[src/rtl/i2d_if_pkg.sv]
// Shared constants and types for the i2d instruction fetch stage.
// Holds the NOP bubble word, reset vector, queue depth and fetch FSM state codes.
package i2d_if_pkg;

  localparam logic [5:0]  I2D_NOP_OPCODE = 6'h3F;
  localparam logic [31:0] I2D_NOP_WORD   = {I2D_NOP_OPCODE, 26'h0};
  localparam logic [31:0] I2D_RESET_VEC  = 32'h0000_0000;
  localparam int unsigned QDEPTH         = 2;

  typedef enum logic [1:0] {
    IF_IDLE = 2'd0,
    IF_REQ  = 2'd1,
    IF_DROP = 2'd2
  } if_state_t;

  typedef struct packed {
    logic [31:0] pc;
    logic [31:0] ins;
  } if_entry_t;

endpackage

[src/rtl/i2d_if_queue.sv]
// Two-entry prefetch FIFO holding {pc, instruction} pairs for the fetch stage.
// One-bit read/write pointers toggle on pop/push; clr empties the queue and overrides both.
module i2d_if_queue
  import i2d_if_pkg::*;
(
  input  logic       clk,
  input  logic       rst_n,
  input  logic       push,
  input  logic       pop,
  input  logic       clr,
  input  if_entry_t  din,
  output logic [1:0] count,
  output if_entry_t  head
);

  if_entry_t ent0;
  if_entry_t ent1;
  logic      wr_ptr;
  logic      rd_ptr;

  always_ff @(posedge clk or negedge rst_n) begin
    if (!rst_n) begin
      wr_ptr <= 1'b0;
      rd_ptr <= 1'b0;
      count  <= '0;
      ent0   <= '0;
      ent1   <= '0;
    end else if (clr) begin
      wr_ptr <= 1'b0;
      rd_ptr <= 1'b0;
      count  <= '0;
    end else begin
      if (push) begin
        wr_ptr <= ~wr_ptr;
        if (wr_ptr) ent1 <= din;
        else        ent0 <= din;
      end
      if (pop) rd_ptr <= ~rd_ptr;
      unique case ({push, pop})
        2'b10:   count <= count + 2'd1;
        2'b01:   count <= count - 2'd1;
        default: count <= count;
      endcase
    end
  end

  assign head = rd_ptr ? ent1 : ent0;

endmodule

[src/rtl/i2d_if.sv]
// Instruction fetch stage: fetch PC, req/ack memory handshake and a 2-entry prefetch queue
// feeding decode. Redirect flushes the queue and drops any in-flight read.
module i2d_if
  import i2d_if_pkg::*;
#(
  parameter logic [31:0] RESET_VEC = I2D_RESET_VEC
) (
  input  logic        clk,
  input  logic        rst,
  output logic        im_req,
  output logic [31:0] im_addr,
  input  logic        im_ack,
  input  logic [31:0] im_rdata,
  input  logic        stall,
  input  logic        redirect,
  input  logic [31:0] redirect_pc,
  output logic [31:0] if_ins,
  output logic [31:0] if_pc,
  output logic        if_valid
);

  logic [1:0]  rst_sync;
  logic        sys_rst_n;
  if_state_t   state;
  logic [31:0] fetch_pc;
  logic [1:0]  count;
  logic [1:0]  count_next;
  logic        push;
  logic        pop;
  if_entry_t   head;
  if_entry_t   din;

  // Assertion is immediate; release is aligned to clk through two flops.
  always_ff @(posedge clk or negedge rst) begin
    if (!rst) rst_sync <= '0;
    else      rst_sync <= {rst_sync[0], 1'b1};
  end
  assign sys_rst_n = rst_sync[1];

  assign if_valid   = (count != 2'd0);
  assign pop        = if_valid & ~stall & ~redirect;
  assign push       = (state == IF_REQ) & im_ack & ~redirect;
  assign count_next = count + {1'b0, push} - {1'b0, pop};
  assign din        = '{pc: fetch_pc, ins: im_rdata};

  i2d_if_queue u_queue (
    .clk   (clk),
    .rst_n (sys_rst_n),
    .push  (push),
    .pop   (pop),
    .clr   (redirect),
    .din   (din),
    .count (count),
    .head  (head)
  );

  // Redirect wins over ack; an outstanding unacked read must still be drained in DROP.
  always_ff @(posedge clk or negedge sys_rst_n) begin
    if (!sys_rst_n) begin
      state    <= IF_IDLE;
      fetch_pc <= RESET_VEC;
      im_req   <= 1'b0;
    end else if (redirect) begin
      fetch_pc <= redirect_pc & ~32'h3;
      im_req   <= 1'b0;
      state    <= (state != IF_IDLE && !im_ack) ? IF_DROP : IF_IDLE;
    end else begin
      unique case (state)
        IF_IDLE: begin
          if (count < 2'(QDEPTH)) begin
            state  <= IF_REQ;
            im_req <= 1'b1;
          end
        end
        IF_REQ: begin
          if (im_ack) begin
            fetch_pc <= fetch_pc + 32'd4;
            if (count_next < 2'(QDEPTH)) begin
              state  <= IF_REQ;
              im_req <= 1'b1;
            end else begin
              state  <= IF_IDLE;
              im_req <= 1'b0;
            end
          end
        end
        IF_DROP: begin
          if (im_ack) state <= IF_IDLE;
        end
        default: begin
          state  <= IF_IDLE;
          im_req <= 1'b0;
        end
      endcase
    end
  end

  assign im_addr = fetch_pc;
  assign if_ins  = if_valid ? head.ins : I2D_NOP_WORD;
  assign if_pc   = if_valid ? head.pc  : 32'h0;

endmodule

[config.mk]
export PLATFORM = asap7
export DESIGN_NAME = i2d_if
export DESIGN_NICKNAME = d
export VERILOG_FILES = /design/src/rtl/i2d_if_pkg.sv /design/src/rtl/i2d_if_queue.sv /design/src/rtl/i2d_if.sv
export SDC_FILE = /design/constraint.sdc
export NUM_CORES = 1
export LEC_CHECK = 0
export BUFFER_PORTS_ARGS = -buffer_cell BUFx2_ASAP7_75t_R
export CORE_MARGIN = 0.75
export CORE_UTILIZATION = 57
export CORNER = BC
export CTS_BUF_LIST = BUFx16f_ASAP7_75t_R
export CTS_CLUSTER_SIZE = 14
export DETAILED_ROUTE_END_ITERATION = 12
export PLACE_DENSITY = 0.88
export SLEW_MARGIN = 20
export SYNTH_ARGS = -nofsm -noshare
export SYNTH_HDL_FRONTEND = slang
export SYNTH_SLANG_ARGS = --single-unit
[constraint.sdc]
# times in ps, capacitances in fF
create_clock -name clk -period 380 [get_ports clk]
set_clock_uncertainty 15 [all_clocks]
set_input_delay 57 -clock clk [delete_from_list [all_inputs] [get_ports clk]]
set_output_delay 57 -clock clk [all_outputs]
set_load 2 [all_outputs]
# Yosys cells after proc, flatten, opt, wreduce, memory -nomap -nowiden
# Index checks and enable logic that the tools add are counted.
# word_totals
word_cells	73
inputBits	69
out_inout_bits	98
register_bits	169
# op_classes
muxes	24
eq_ne	8
addsub	5
n_reduce_logical	15
bitwise_logic	8
magnitude_cmp	2
# ops
cell	count
32-bit two-way mux	5
64-bit two-way mux	1
32-bit by 3-bit adder with 32-bit output, second input constant	1
2-bit two-way mux	6
3-bit AND reduction	4
2-bit nonzero test	6
1-bit two-way mux	9
3-bit inequality test, second input constant	3
2-bit case mux with 3 select lines	1
1-bit AND	4
2-bit by 1-bit == test with 1-bit output, second input constant	2
2-bit == test, second input constant	2
2-bit less-than comparator, second input constant	2
1-bit inverter	4
2-bit case mux with 2 select lines	1
1-bit case mux with 3 select lines	1
3-bit nonzero test	1
2-bit by 1-bit adder with 2-bit output	1
2-bit by 1-bit adder with 2-bit output, second input constant	1
2-bit zero test	1
2-bit inequality test, second input constant	1
2-bit AND reduction	1
2-bit by 1-bit subtractor with 2-bit output	1
2-bit by 1-bit subtractor with 2-bit output, second input constant	1
2 further kinds	2

# Logic depth before layout (Yosys ltp)
# Gate-level depths: netlist of run 1.
# depth
ltp_word	10
mapped_depth	8
depth_no_buf	5

# Cells and area by module
# A second synthesis of run 1 with hierarchy kept.
# unflattened
hier_cells	948
area_unflattened_um2	134.675
# by_module_without_submodules
mod	area_per_inst_um2	cells_each	seq_area_each_um2	n_inst
i2d_if_queue	97.278	644	50.039	1
i2d_if	37.398	304	13.268	1

# Worst setup path before layout of run 1
# OpenSTA, ideal clock, no wires.
# synth_timing
path_kind	flip-flop to flip-flop
startpoint	reg fetch_pc[2] (netlist: im_addr[2])
endpoint	reg fetch_pc[20] (netlist: im_addr[20])
stages_incl_launch_ff	8
arrival_time_ps	212.1
required_ps	359.1
synth_period_minus_slack_ps	233.1
path_buffers	2
setup_slack_ps	146.9
path_cell_list	DFFASRHQNx1 > OR5x1 > BUFx3 > OR3x2 > BUFx6f > NOR2x1 > XNOR2x2 > AO222x2
# synth_between
elab_chain_len	4
# synth_lines
element	line	rtl
from (decl)	i2d_if.sv:25	logic [31:0] fetch_pc;
from (signal assigned)	i2d_if.sv:64	fetch_pc <= redirect_pc & ~32'h3;
from (signal assigned)	i2d_if.sv:77	fetch_pc <= fetch_pc + 32'd4;
32-bit by 3-bit adder with 32-bit output	i2d_if.sv:77	
32-bit two-way mux	i2d_if.sv:76	if (im_ack) begin
32-bit two-way mux	i2d_if.sv:68	unique case (state)
32-bit two-way mux	i2d_if.sv:63	end else if (redirect) begin
# Every way passes these cells. The select of a mux whose other input is x is not followed.
# A chain may end at the register's enable or synchronous reset.

# Final worst setup path of run 1
# layout_timing
startpoint	reg u_queue.rd_ptr
endpoint	out if_pc[7]
# layout_between
elab_chain_len	2
# layout_lines
element	line	rtl
from (decl)	i2d_if_queue.sv:19	logic rd_ptr;
from (signal assigned)	i2d_if_queue.sv:38	if (pop) rd_ptr <= ~rd_ptr;
64-bit two-way mux	i2d_if_queue.sv:47	assign head = rd_ptr ? ent1 : ent0;
32-bit two-way mux	i2d_if.sv:100	assign if_pc = if_valid ? head.pc : 32'h0;
to (decl)	i2d_if.sv:18	output logic [31:0] if_pc,
# Every way passes these cells.

==> flow_metrics.env, run 1 <==
export IMPL_finalHoldViolCount=0
export IMPL_cp_cell_sequence="BUFx6f, NAND2x1, OA211x2, BUFx2"
export IMPL_async_flop_share_pct=100
export IMPL_syn_area_per_cell_sq_um=0.141
export IMPL_power_total_mw=2.44
export IMPL_finalSetupViolations=0
export IMPL_timing_final_crit_share_pct=83.6
export IMPL_drive_gt1_share_pct=32.9
export IMPL_hold_worst_slack_ps=7.56
export IMPL_clk_latency_ps=47
export IMPL_worstPathArrival_ps=246
export IMPL_relSlewSlack_pct=32.4
export IMPL_ys_seq_area_share_pct=49.1
export IMPL_clockRootBuffer="BUFx16f"
export IMPL_synth_comb_area_leader="simple AND/OR/NAND/NOR gates"
export IMPL_r2r_start="state[0]"
export IMPL_core_area_sq_um=217
export IMPL_setup_tns_ps=0
export IMPL_crit_cells=4
export IMPL_period_needed_ps=318
export IMPL_grt_pass1_wl_um=4200
export IMPL_place_detailed_hpwl_um=1770
export IMPL_max_clock_path_buffers=2
export IMPL_cts_setup_buffers=0
export IMPL_synth_compound_area_share_pct=20.4
export IMPL_overflow=0
export IMPL_hold_class="input pin to register"
export IMPL_r2r_cells=5
export IMPL_rrSetupSlack_ps=63
export IMPL_wl_per_cell_um=2.01
export IMPL_power_leakage_nw=76.5
export IMPL_vias=9301
export IMPL_gp_congestion=0.574
export IMPL_dpl_worst_slack_ps=73.8
export IMPL_synth_flop_cell="DFFASRHQNx1"
export IMPL_ir_drop_mv=6.39
export IMPL_status="finished, final reports clean"
export IMPL_grt_util_all_layers_pct=12.1
export IMPL_wl_um=2630
export IMPL_synth_xor_area_share_pct=2.34
export IMPL_drt_pre_antenna_iters=4
export IMPL_h_tree_depth=4
export IMPL_diodes=0
export IMPL_routed_top_layer="M5"
export IMPL_critPathCaptureType="primary output"
export IMPL_max_freq_mhz=3150
export IMPL_synthAdderAreaFrac_pct=0
export IMPL_rows=54
export IMPL_route_detailed_drc=0
export IMPL_clock_sinks=163
export IMPL_viasPerCell=7.13
export IMPL_cp_top_family="flip-flops"
export IMPL_yosys_warnings=1
export IMPL_drtAntennaViolNets=0
export IMPL_cts_tree="built"
export IMPL_grt_pass1_vias=8669
export IMPL_die_area_sq_um=268
export IMPL_required_ps=308
export IMPL_synth_seq_cells=163
export IMPL_drv_cap=0
export IMPL_initial_core_util_pct=58.1
export IMPL_ctsHoldBuffers=2
export IMPL_slowest_delay_ps=73
export IMPL_cellPowerDensity_nw_per_um2=16100
export IMPL_wl_m3_um=1310
export IMPL_ios=167
export IMPL_synth_distinct_cells=34
export IMPL_synth_simple_area_share_pct=20.4
export IMPL_tightestPinTransition_ps=216
export IMPL_rsz0062_at_grt="no"
export IMPL_whs_path_depth=2
export IMPL_grt_max_degree=74
export IMPL_slowest_stage="DFFASRHQNx1"
export IMPL_die_w_um=16.4
export IMPL_r2r_end="u_queue.ent1[11]"
export IMPL_slew_viol_final=0
export IMPL_cts_buffers=17
export IMPL_port_buffers=160
export IMPL_areaGrowthSynthToFinish_pct=20.4
export IMPL_synth_area_sq_um=126
export IMPL_final_nets=1253
export IMPL_startpoint_type="register"
export IMPL_die_h_um=16.4
export IMPL_cp_max_fo=52
export IMPL_drtIter0Drc=327
export IMPL_layout_setup_ws_ps=62.5
export IMPL_crit_start="u_queue.rd_ptr"
export IMPL_netlist_instances=891
export IMPL_hold_start="redirect_pc[7]"
export IMPL_wl_m2_um=848
export IMPL_m4_length_um=354
export IMPL_critPathKind="register to primary output"
export IMPL_clkTransAtPathRegs_ps=10
export IMPL_cp_buffers_inverters=2
export IMPL_hold_path_end="im_addr[7]"
export IMPL_cts_resized=0
-- worst max path at each step --
stage / end / slack [ps]
floorplan: im_addr[10] / 23
finish: if_pc[7] / 62
CTS: u_queue.ent1[59] / 68
detailed placement: u_queue.ent1[59] / 74
global placement: u_queue.ent1[59] / 76
global route: u_queue.ent1[11] / 57
-- layout make-up --
type                       count  area [sq um]
fill                        1083          64.9
sequential                   163          61.8
multi-input combinational    554          54.3
timing repair buffer         179          13.6
tie                          168          7.35
clock buffer                  17          5.45
inverter                     101          4.45
tap                          108          3.15
clock inverter                15          1.49
-- sequential cells by signal (all words and copies together) (netlist names) --
name,cells
state,2
im_addr,30
u_queue.wr_ptr,1
rst_sync,2
im_req,1
u_queue.rd_ptr,1
u_queue.ent1,62
u_queue.ent0,62
u_queue.count,2
-- cells by family (layout without fill, tap and decap cells) --
kind of cell,Yosys count,count (layout)
other cells,2,168
simple gates,287,287
buf+inv,172,312
flops,163,163
compound gates,249,249
xor+xnor,18,18
-- worst reg2reg max path: stages, from the launching register on --
cell and delay, ps:
DFFASRHQNx1 59, INVx1 29, AND4x1 45, BUFx3 44, NAND2x1 82, AO21x1 37
-- stage by stage --
step | util (%) | cell area (sq um) | cells
after global routing | 70.0 | 152 | 1305
after CTS | 70.0 | 152 | 1305
after global placement | 66.7 | 145 | 1271
after floorplan | - | 133 | 1057
final | 70.0 | 152 | 1305
after detailed placement | 66.7 | 145 | 1271
-- cell usage in the layout (no fill, tap or decap), types with 6 or more instances in the layout --
cell         instances
BUFx16f             17
DFFASRHQNx1        163
OA21x2              67
XNOR2x2             14
OR3x1               49
INVx1              100
OR5x1                6
NAND2x1             99
INVx5                6
BUFx2              162
OR4x1               12
TIEHIx1            164
BUFx3               12
OA211x2             56
AO21x1              99
AND2x2              33
OAI21x1             10
AND3x1              34
NOR2x1              41
-- report_power, final --
part	total [mW]	internal, mW	switching [mW]
registers	1.02	0.884	0.138
logic	0.687	0.367	0.321
clock network	0.735	0.430	0.304
-- routing by layer --
| layer | vias to the layer above | track usage (%) |
|---|---|---|
| M1 | 3385 | - |
| M2 | 4970 | 28.3 |
| M3 | 821 | 24.4 |
| M4 | 125 | 3.20 |
| M5 | 0 | 3.93 |
| M6 | 0 | 0 |
| M7 | - | 0 |
-- cells in the mapped netlist, types with 10 or more instances --
master       number  area [sq um]
INVx1           101          4.42
NOR2x1           41          3.59
OA21x2           67          6.84
DFFASRHQNx1     163          61.8
OR3x1            49          4.29
AND3x1           34          2.97
OA211x2          56          6.53
XNOR2x2          14          2.25
OAI21x1          10          1.17
OR4x1            12          1.22
AND2x2           33          2.89
NAND2x1         100          8.75
BUFx2            65          4.74
AO21x1           99          8.66
Power figures use the tool's default switching activity.
==> run 2: changes to the inputs <==
- CORE_UTILIZATION: 57 -> 52
- PLACE_DENSITY: 0.88 -> 0.85
- clock period: 380 -> 250 ps (I/O delays scaled with it)
==> flow_metrics.env, run 2 (same netlist as run 1, synthesis figures left out) <==
export IMPL_wl_m2_um=931
export IMPL_routed_top_layer="M5"
export IMPL_max_freq_mhz=3710
export IMPL_drv_cap=0
export IMPL_die_area_sq_um=291
export IMPL_fin_util_pct=67.9
export IMPL_h_tree_depth=4
export IMPL_drt_pre_antenna_iters=4
export IMPL_drtIter0Drc=316
export IMPL_cts_buffers=17
export IMPL_period_needed_ps=270
export IMPL_ios=167
export IMPL_slew_viol_final=0
export IMPL_die_h_um=17.1
export IMPL_startpoint_type="register"
export IMPL_timing_final_crit_share_pct=108
export IMPL_finalHoldViolCount=0
export IMPL_dpl_worst_slack_ps=13.9
export IMPL_wl_m3_um=1460
export IMPL_grt_max_degree=47
export IMPL_cp_max_fo=46
export IMPL_m4_length_um=379
export IMPL_clk_latency_ps=48
export IMPL_critPathCaptureType="primary output"
export IMPL_overflow=0
export IMPL_vias=9805
export IMPL_drtAntennaViolNets=0
export IMPL_gp_congestion=0.565
export IMPL_critPathKind="register to primary output"
export IMPL_rsz0062_at_grt="yes"
export IMPL_cp_buffers_inverters=2
export IMPL_power_leakage_nw=88.1
export IMPL_clkTransAtPathRegs_ps=11
export IMPL_cts_tree="built"
export IMPL_port_buffers=160
export IMPL_relSlewSlack_pct=64.5
export IMPL_clockRootBuffer="BUFx16f"
export IMPL_route_detailed_drc=0
export IMPL_viasPerCell=6.94
export IMPL_diodes=0
export IMPL_wl_um=2860
export IMPL_die_w_um=17.1
export IMPL_slowest_stage="DFFASRHQNx1"
export IMPL_ir_drop_mv=9.68
export IMPL_final_cell_mix="217 x BUFx2, 164 x TIEHIx1, 163 x DFFASRHQNx1, 101 x INVx1, 99 x AO21x1"
export IMPL_slowest_delay_ps=50
export IMPL_tightestPinTransition_ps=114
export IMPL_layout_setup_ws_ps=-19.6
export IMPL_status="finished, violations left"
export IMPL_cp_cell_sequence="BUFx24, NAND2x1, OA211x2, BUFx2"
export IMPL_drive_gt1_share_pct=39.1
export IMPL_cellPowerDensity_nw_per_um2=23500
export IMPL_grt_pass1_wl_um=4490
export IMPL_required_ps=198
export IMPL_grt_pass1_vias=9219
export IMPL_violations="negative setup slack"
export IMPL_rows=57
export IMPL_finalSetupViolations=44
export IMPL_clock_sinks=163
export IMPL_areaGrowthSynthToFinish_pct=29.1
export IMPL_wl_per_cell_um=2.03
export IMPL_worstPathArrival_ps=217
export IMPL_initial_core_util_pct=52.6
export IMPL_grt_util_all_layers_pct=12.1
export IMPL_final_common_cell="BUFx2"
export IMPL_cp_top_family="flip-flops"
export IMPL_place_detailed_hpwl_um=1840
export IMPL_max_clock_path_buffers=2
export IMPL_final_nets=1354
export IMPL_hold_class="input pin to register"
export IMPL_core_area_sq_um=239
## run 2: changes by cell type in the layout (fill, tap and decap cells not counted), sizes merged
cell,previous run,this run
BUF,196,297
INV,115,114
CKINVDC,1,2
## run 2: where the power goes
part / internal (mW) / switching, mW / leakage, nW
Sequential: 1.34 / 0.214 / 18.8
Combinational: 0.623 / 0.517 / 62.8
Clock: 0.656 / 0.465 / 6.52
Total: 2.62 / 1.20 / 88.1
## run 2: final timing paths
| path | start | to | slack (ps) | cells after the start |
|---|---|---|---|---|
| max reg2reg | state[0] | u_queue.ent0[49] | 5 | 7 |
| max | u_queue.rd_ptr | if_pc[2] | -20 | 4 |
| min reg2reg | rst_sync[0] | rst_sync[1] | 16 | 1 |
| min in group asynchronous | rst | rst_sync[1] | 11 | 5 |
| min | im_rdata[31] | u_queue.ent1[31] | 1 | 3 |
| max in group asynchronous | rst_sync[1] | u_queue.ent1[58] | 103 | 2 |
## run 2: area by class of cell
cell class | instances | area (sq um)
sequential | 163 | 61.8
inverter | 101 | 4.46
clock buffer | 17 | 5.45
timing repair buffer | 280 | 23.0
tap | 114 | 3.32
tie | 168 | 7.35
clock inverter | 15 | 1.72
fill | 1134 | 76.8
multi-input combinational | 554 | 55.5
## run 2: timing repair
action,in CTS,in global routing
setup buffers,2,1
cloned,2,3
hold buffers,76,1
endpoints found under the setup margin,61,52
gates resized for setup,1,47
pin swaps,0,10
hold endpoints to repair,90,1
## run 2: per-layer routing
metal | GRT usage [%] | vias to the layer above
M4 | 2.80 | 124
M3 | 25.3 | 830
M1 | - | 3589
M7 | 0 | -
M5 | 2.92 | 0
M6 | 0 | 0
M2 | 28.1 | 5262
## run 2: stage by stage
stage          instances  hold WS, ps  instance area, sq um  power (mW)  setup TNS, ps
2_1_floorplan       1057         5.60                   133        2.43              0
3_3_place_gp        1295         15.8                   147        2.60              0
3_5_place_dp        1295         16.0                   147        2.62              0
4_1_cts             1407       0.0537                   160        3.77          -43.9
5_1_grt             1412       0.0927                   163        3.93           -517
6_report            1412         1.32                   163        3.82           -378
## run 2: worst register-to-register path: cells and delay by family, from the launching register on
family	cells	stage delay [ps]
compound gates	1	18
flops	1	42
simple gates	3	93
buf+inv	3	61
==> run 3: changes to the inputs <==
- CELL_PAD_IN_SITES_DETAIL_PLACEMENT: not set -> 0
- CELL_PAD_IN_SITES_GLOBAL_PLACEMENT: not set -> 1
- CORE_UTILIZATION: 52 -> 41
- PLACE_DENSITY: 0.85 -> 0.84
==> flow_metrics.env, run 3 (same netlist as run 1, synthesis figures left out) <==
export IMPL_overflow=0
export IMPL_drive_gt1_share_pct=39.2
export IMPL_hold_class="input pin to register"
export IMPL_dp_cells=1319
export IMPL_r2r_cells=6
export IMPL_critPathKind="register to primary output"
export IMPL_drt_pre_antenna_iters=4
export IMPL_gp_congestion=0.565
export IMPL_grt_pass1_wl_um=4530
export IMPL_layout_setup_ws_ps=6.39
export IMPL_die_area_sq_um=362
export IMPL_wl_per_cell_um=2.00
export IMPL_route_detailed_drc=0
export IMPL_clk_latency_ps=49
export IMPL_slew_viol_final=0
export IMPL_finalNonFillerCells=1450
export IMPL_cts_buffers=17
export IMPL_die_h_um=19.0
export IMPL_core_area_sq_um=302
export IMPL_wl_um=2900
export IMPL_finalSetupViolations=0
export IMPL_max_clock_path_buffers=2
export IMPL_relSlewSlack_pct=75.2
export IMPL_final_common_cell="BUFx2"
export IMPL_required_ps=198
export IMPL_dpl_worst_slack_ps=15.3
export IMPL_drtAntennaViolNets=0
export IMPL_ir_drop_mv=9.04
export IMPL_h_tree_depth=4
export IMPL_finalHoldViolCount=0
export IMPL_worstPathArrival_ps=191
export IMPL_place_detailed_hpwl_um=1930
export IMPL_period_needed_ps=244
export IMPL_final_nets=1378
export IMPL_critPathCaptureType="primary output"
export IMPL_clock_sinks=163
export IMPL_cellPowerDensity_nw_per_um2=23100
export IMPL_cp_max_fo=16
export IMPL_die_w_um=19.0
export IMPL_rows=64
export IMPL_hold_worst_slack_ps=1.67
export IMPL_rsz0062_at_grt="yes"
export IMPL_clockRootBuffer="BUFx16f"
export IMPL_grt_pass1_vias=9281
export IMPL_viasPerCell=6.77
export IMPL_startpoint_type="register"
export IMPL_drv_cap=0
export IMPL_timing_final_crit_share_pct=97.4
export IMPL_register_area_sq_um=61.8
export IMPL_initial_core_util_pct=41.6
export IMPL_ios=167
export IMPL_power_leakage_nw=85.9
export IMPL_areaGrowthSynthToFinish_pct=29.0
export IMPL_whs_path_depth=3
export IMPL_tightestPinTransition_ps=79.3
export IMPL_status="finished, final reports clean"
export IMPL_diodes=0
export IMPL_grt_max_degree=53
export IMPL_cts_tree="built"
export IMPL_multi_input_area_sq_um=54.3
export IMPL_clkTransAtPathRegs_ps=10
export IMPL_n_fill_cell=1616
export IMPL_vias=9810
export IMPL_final_cell_mix="254 x BUFx2, 164 x TIEHIx1, 163 x DFFASRHQNx1, 101 x INVx1"
export IMPL_max_freq_mhz=4100
export IMPL_drtIter0Drc=216
export IMPL_grt_util_all_layers_pct=9.71
export IMPL_port_buffers=160
[run 3: path summary, 6_finish.rpt]
kind / startpoint / slack (ps) / to
max in group asynchronous: rst_sync[1] / 113 / u_queue.ent1[16]
min reg2reg: rst_sync[0] / 16 / rst_sync[1]
min: im_rdata[21] / 2 / u_queue.ent0[21]
min in group asynchronous: rst / 12 / rst_sync[1]
max: u_queue.rd_ptr / 6 / if_ins[27]
max reg2reg: im_addr[7] / 7 / im_addr[26]
[run 3: final cells by class]
type	instances	share of cell area, %
Clock inverter	15	0.700
Inverter	101	2.75
Clock buffer	17	3.36
Multi-Input combinational cell	554	33.5
Tie cell	168	4.53
Tap cell	128	2.30
Timing Repair Buffer	304	14.9
Sequential cell	163	38.1
[run 3: repair_timing]
action,in CTS,in global routing
endpoints found under the setup margin,62,53
gates cloned,0,1
hold buffers,96,0
resized for setup,3,16
pin swaps,0,3
setup buffers,2,0
endpoints found under the hold margin,93,0
[run 3: routing by layer]
| metal | global-route usage [%] | share of wire [%] | routed length, um | up-vias |
|---|---|---|---|---|
| M3 | 20.4 | 51 | 1470 | 602 |
| M7 | 0 | 0 | 0 | - |
| M2 | 21.9 | 37 | 1060 | 5440 |
| M6 | 0 | 0 | 0 | 0 |
| M1 | - | - | - | 3635 |
| M5 | 2.74 | 3.4 | 99 | 2 |
| M4 | 2.28 | 9.2 | 265 | 131 |
[run 3: worst max-delay path, stage by stage, from the launching register on]
cell,delay (ps)
DFFASRHQNx1,45
BUFx6f,20
BUFx12f,17
AND2x2,16
AO21x1,16
NAND2x1,7
BUFx2,17
[run 3: metrics by stage]
| step | setup TNS [ps] | area, sq um | total power [mW] | util (%) |
|---|---|---|---|---|
| finish | 0 | 162 | 3.75 | 53.7 |
| global route | -2.12 | 162 | 3.87 | 53.7 |
| CTS | 0 | 162 | 3.76 | 53.5 |
| detailed placement | 0 | 148 | 2.62 | 48.9 |
| global placement | 0 | 148 | 2.61 | 48.9 |
| floorplan | 0 | 133 | 2.43 | - |
[run 3: power by group]
group          switching (mW)  internal (mW)  total (mW)
clock                   0.455          0.650        1.10
sequential              0.198           1.34        1.54
combinational           0.506          0.600        1.11
total                    1.16           2.59        3.75
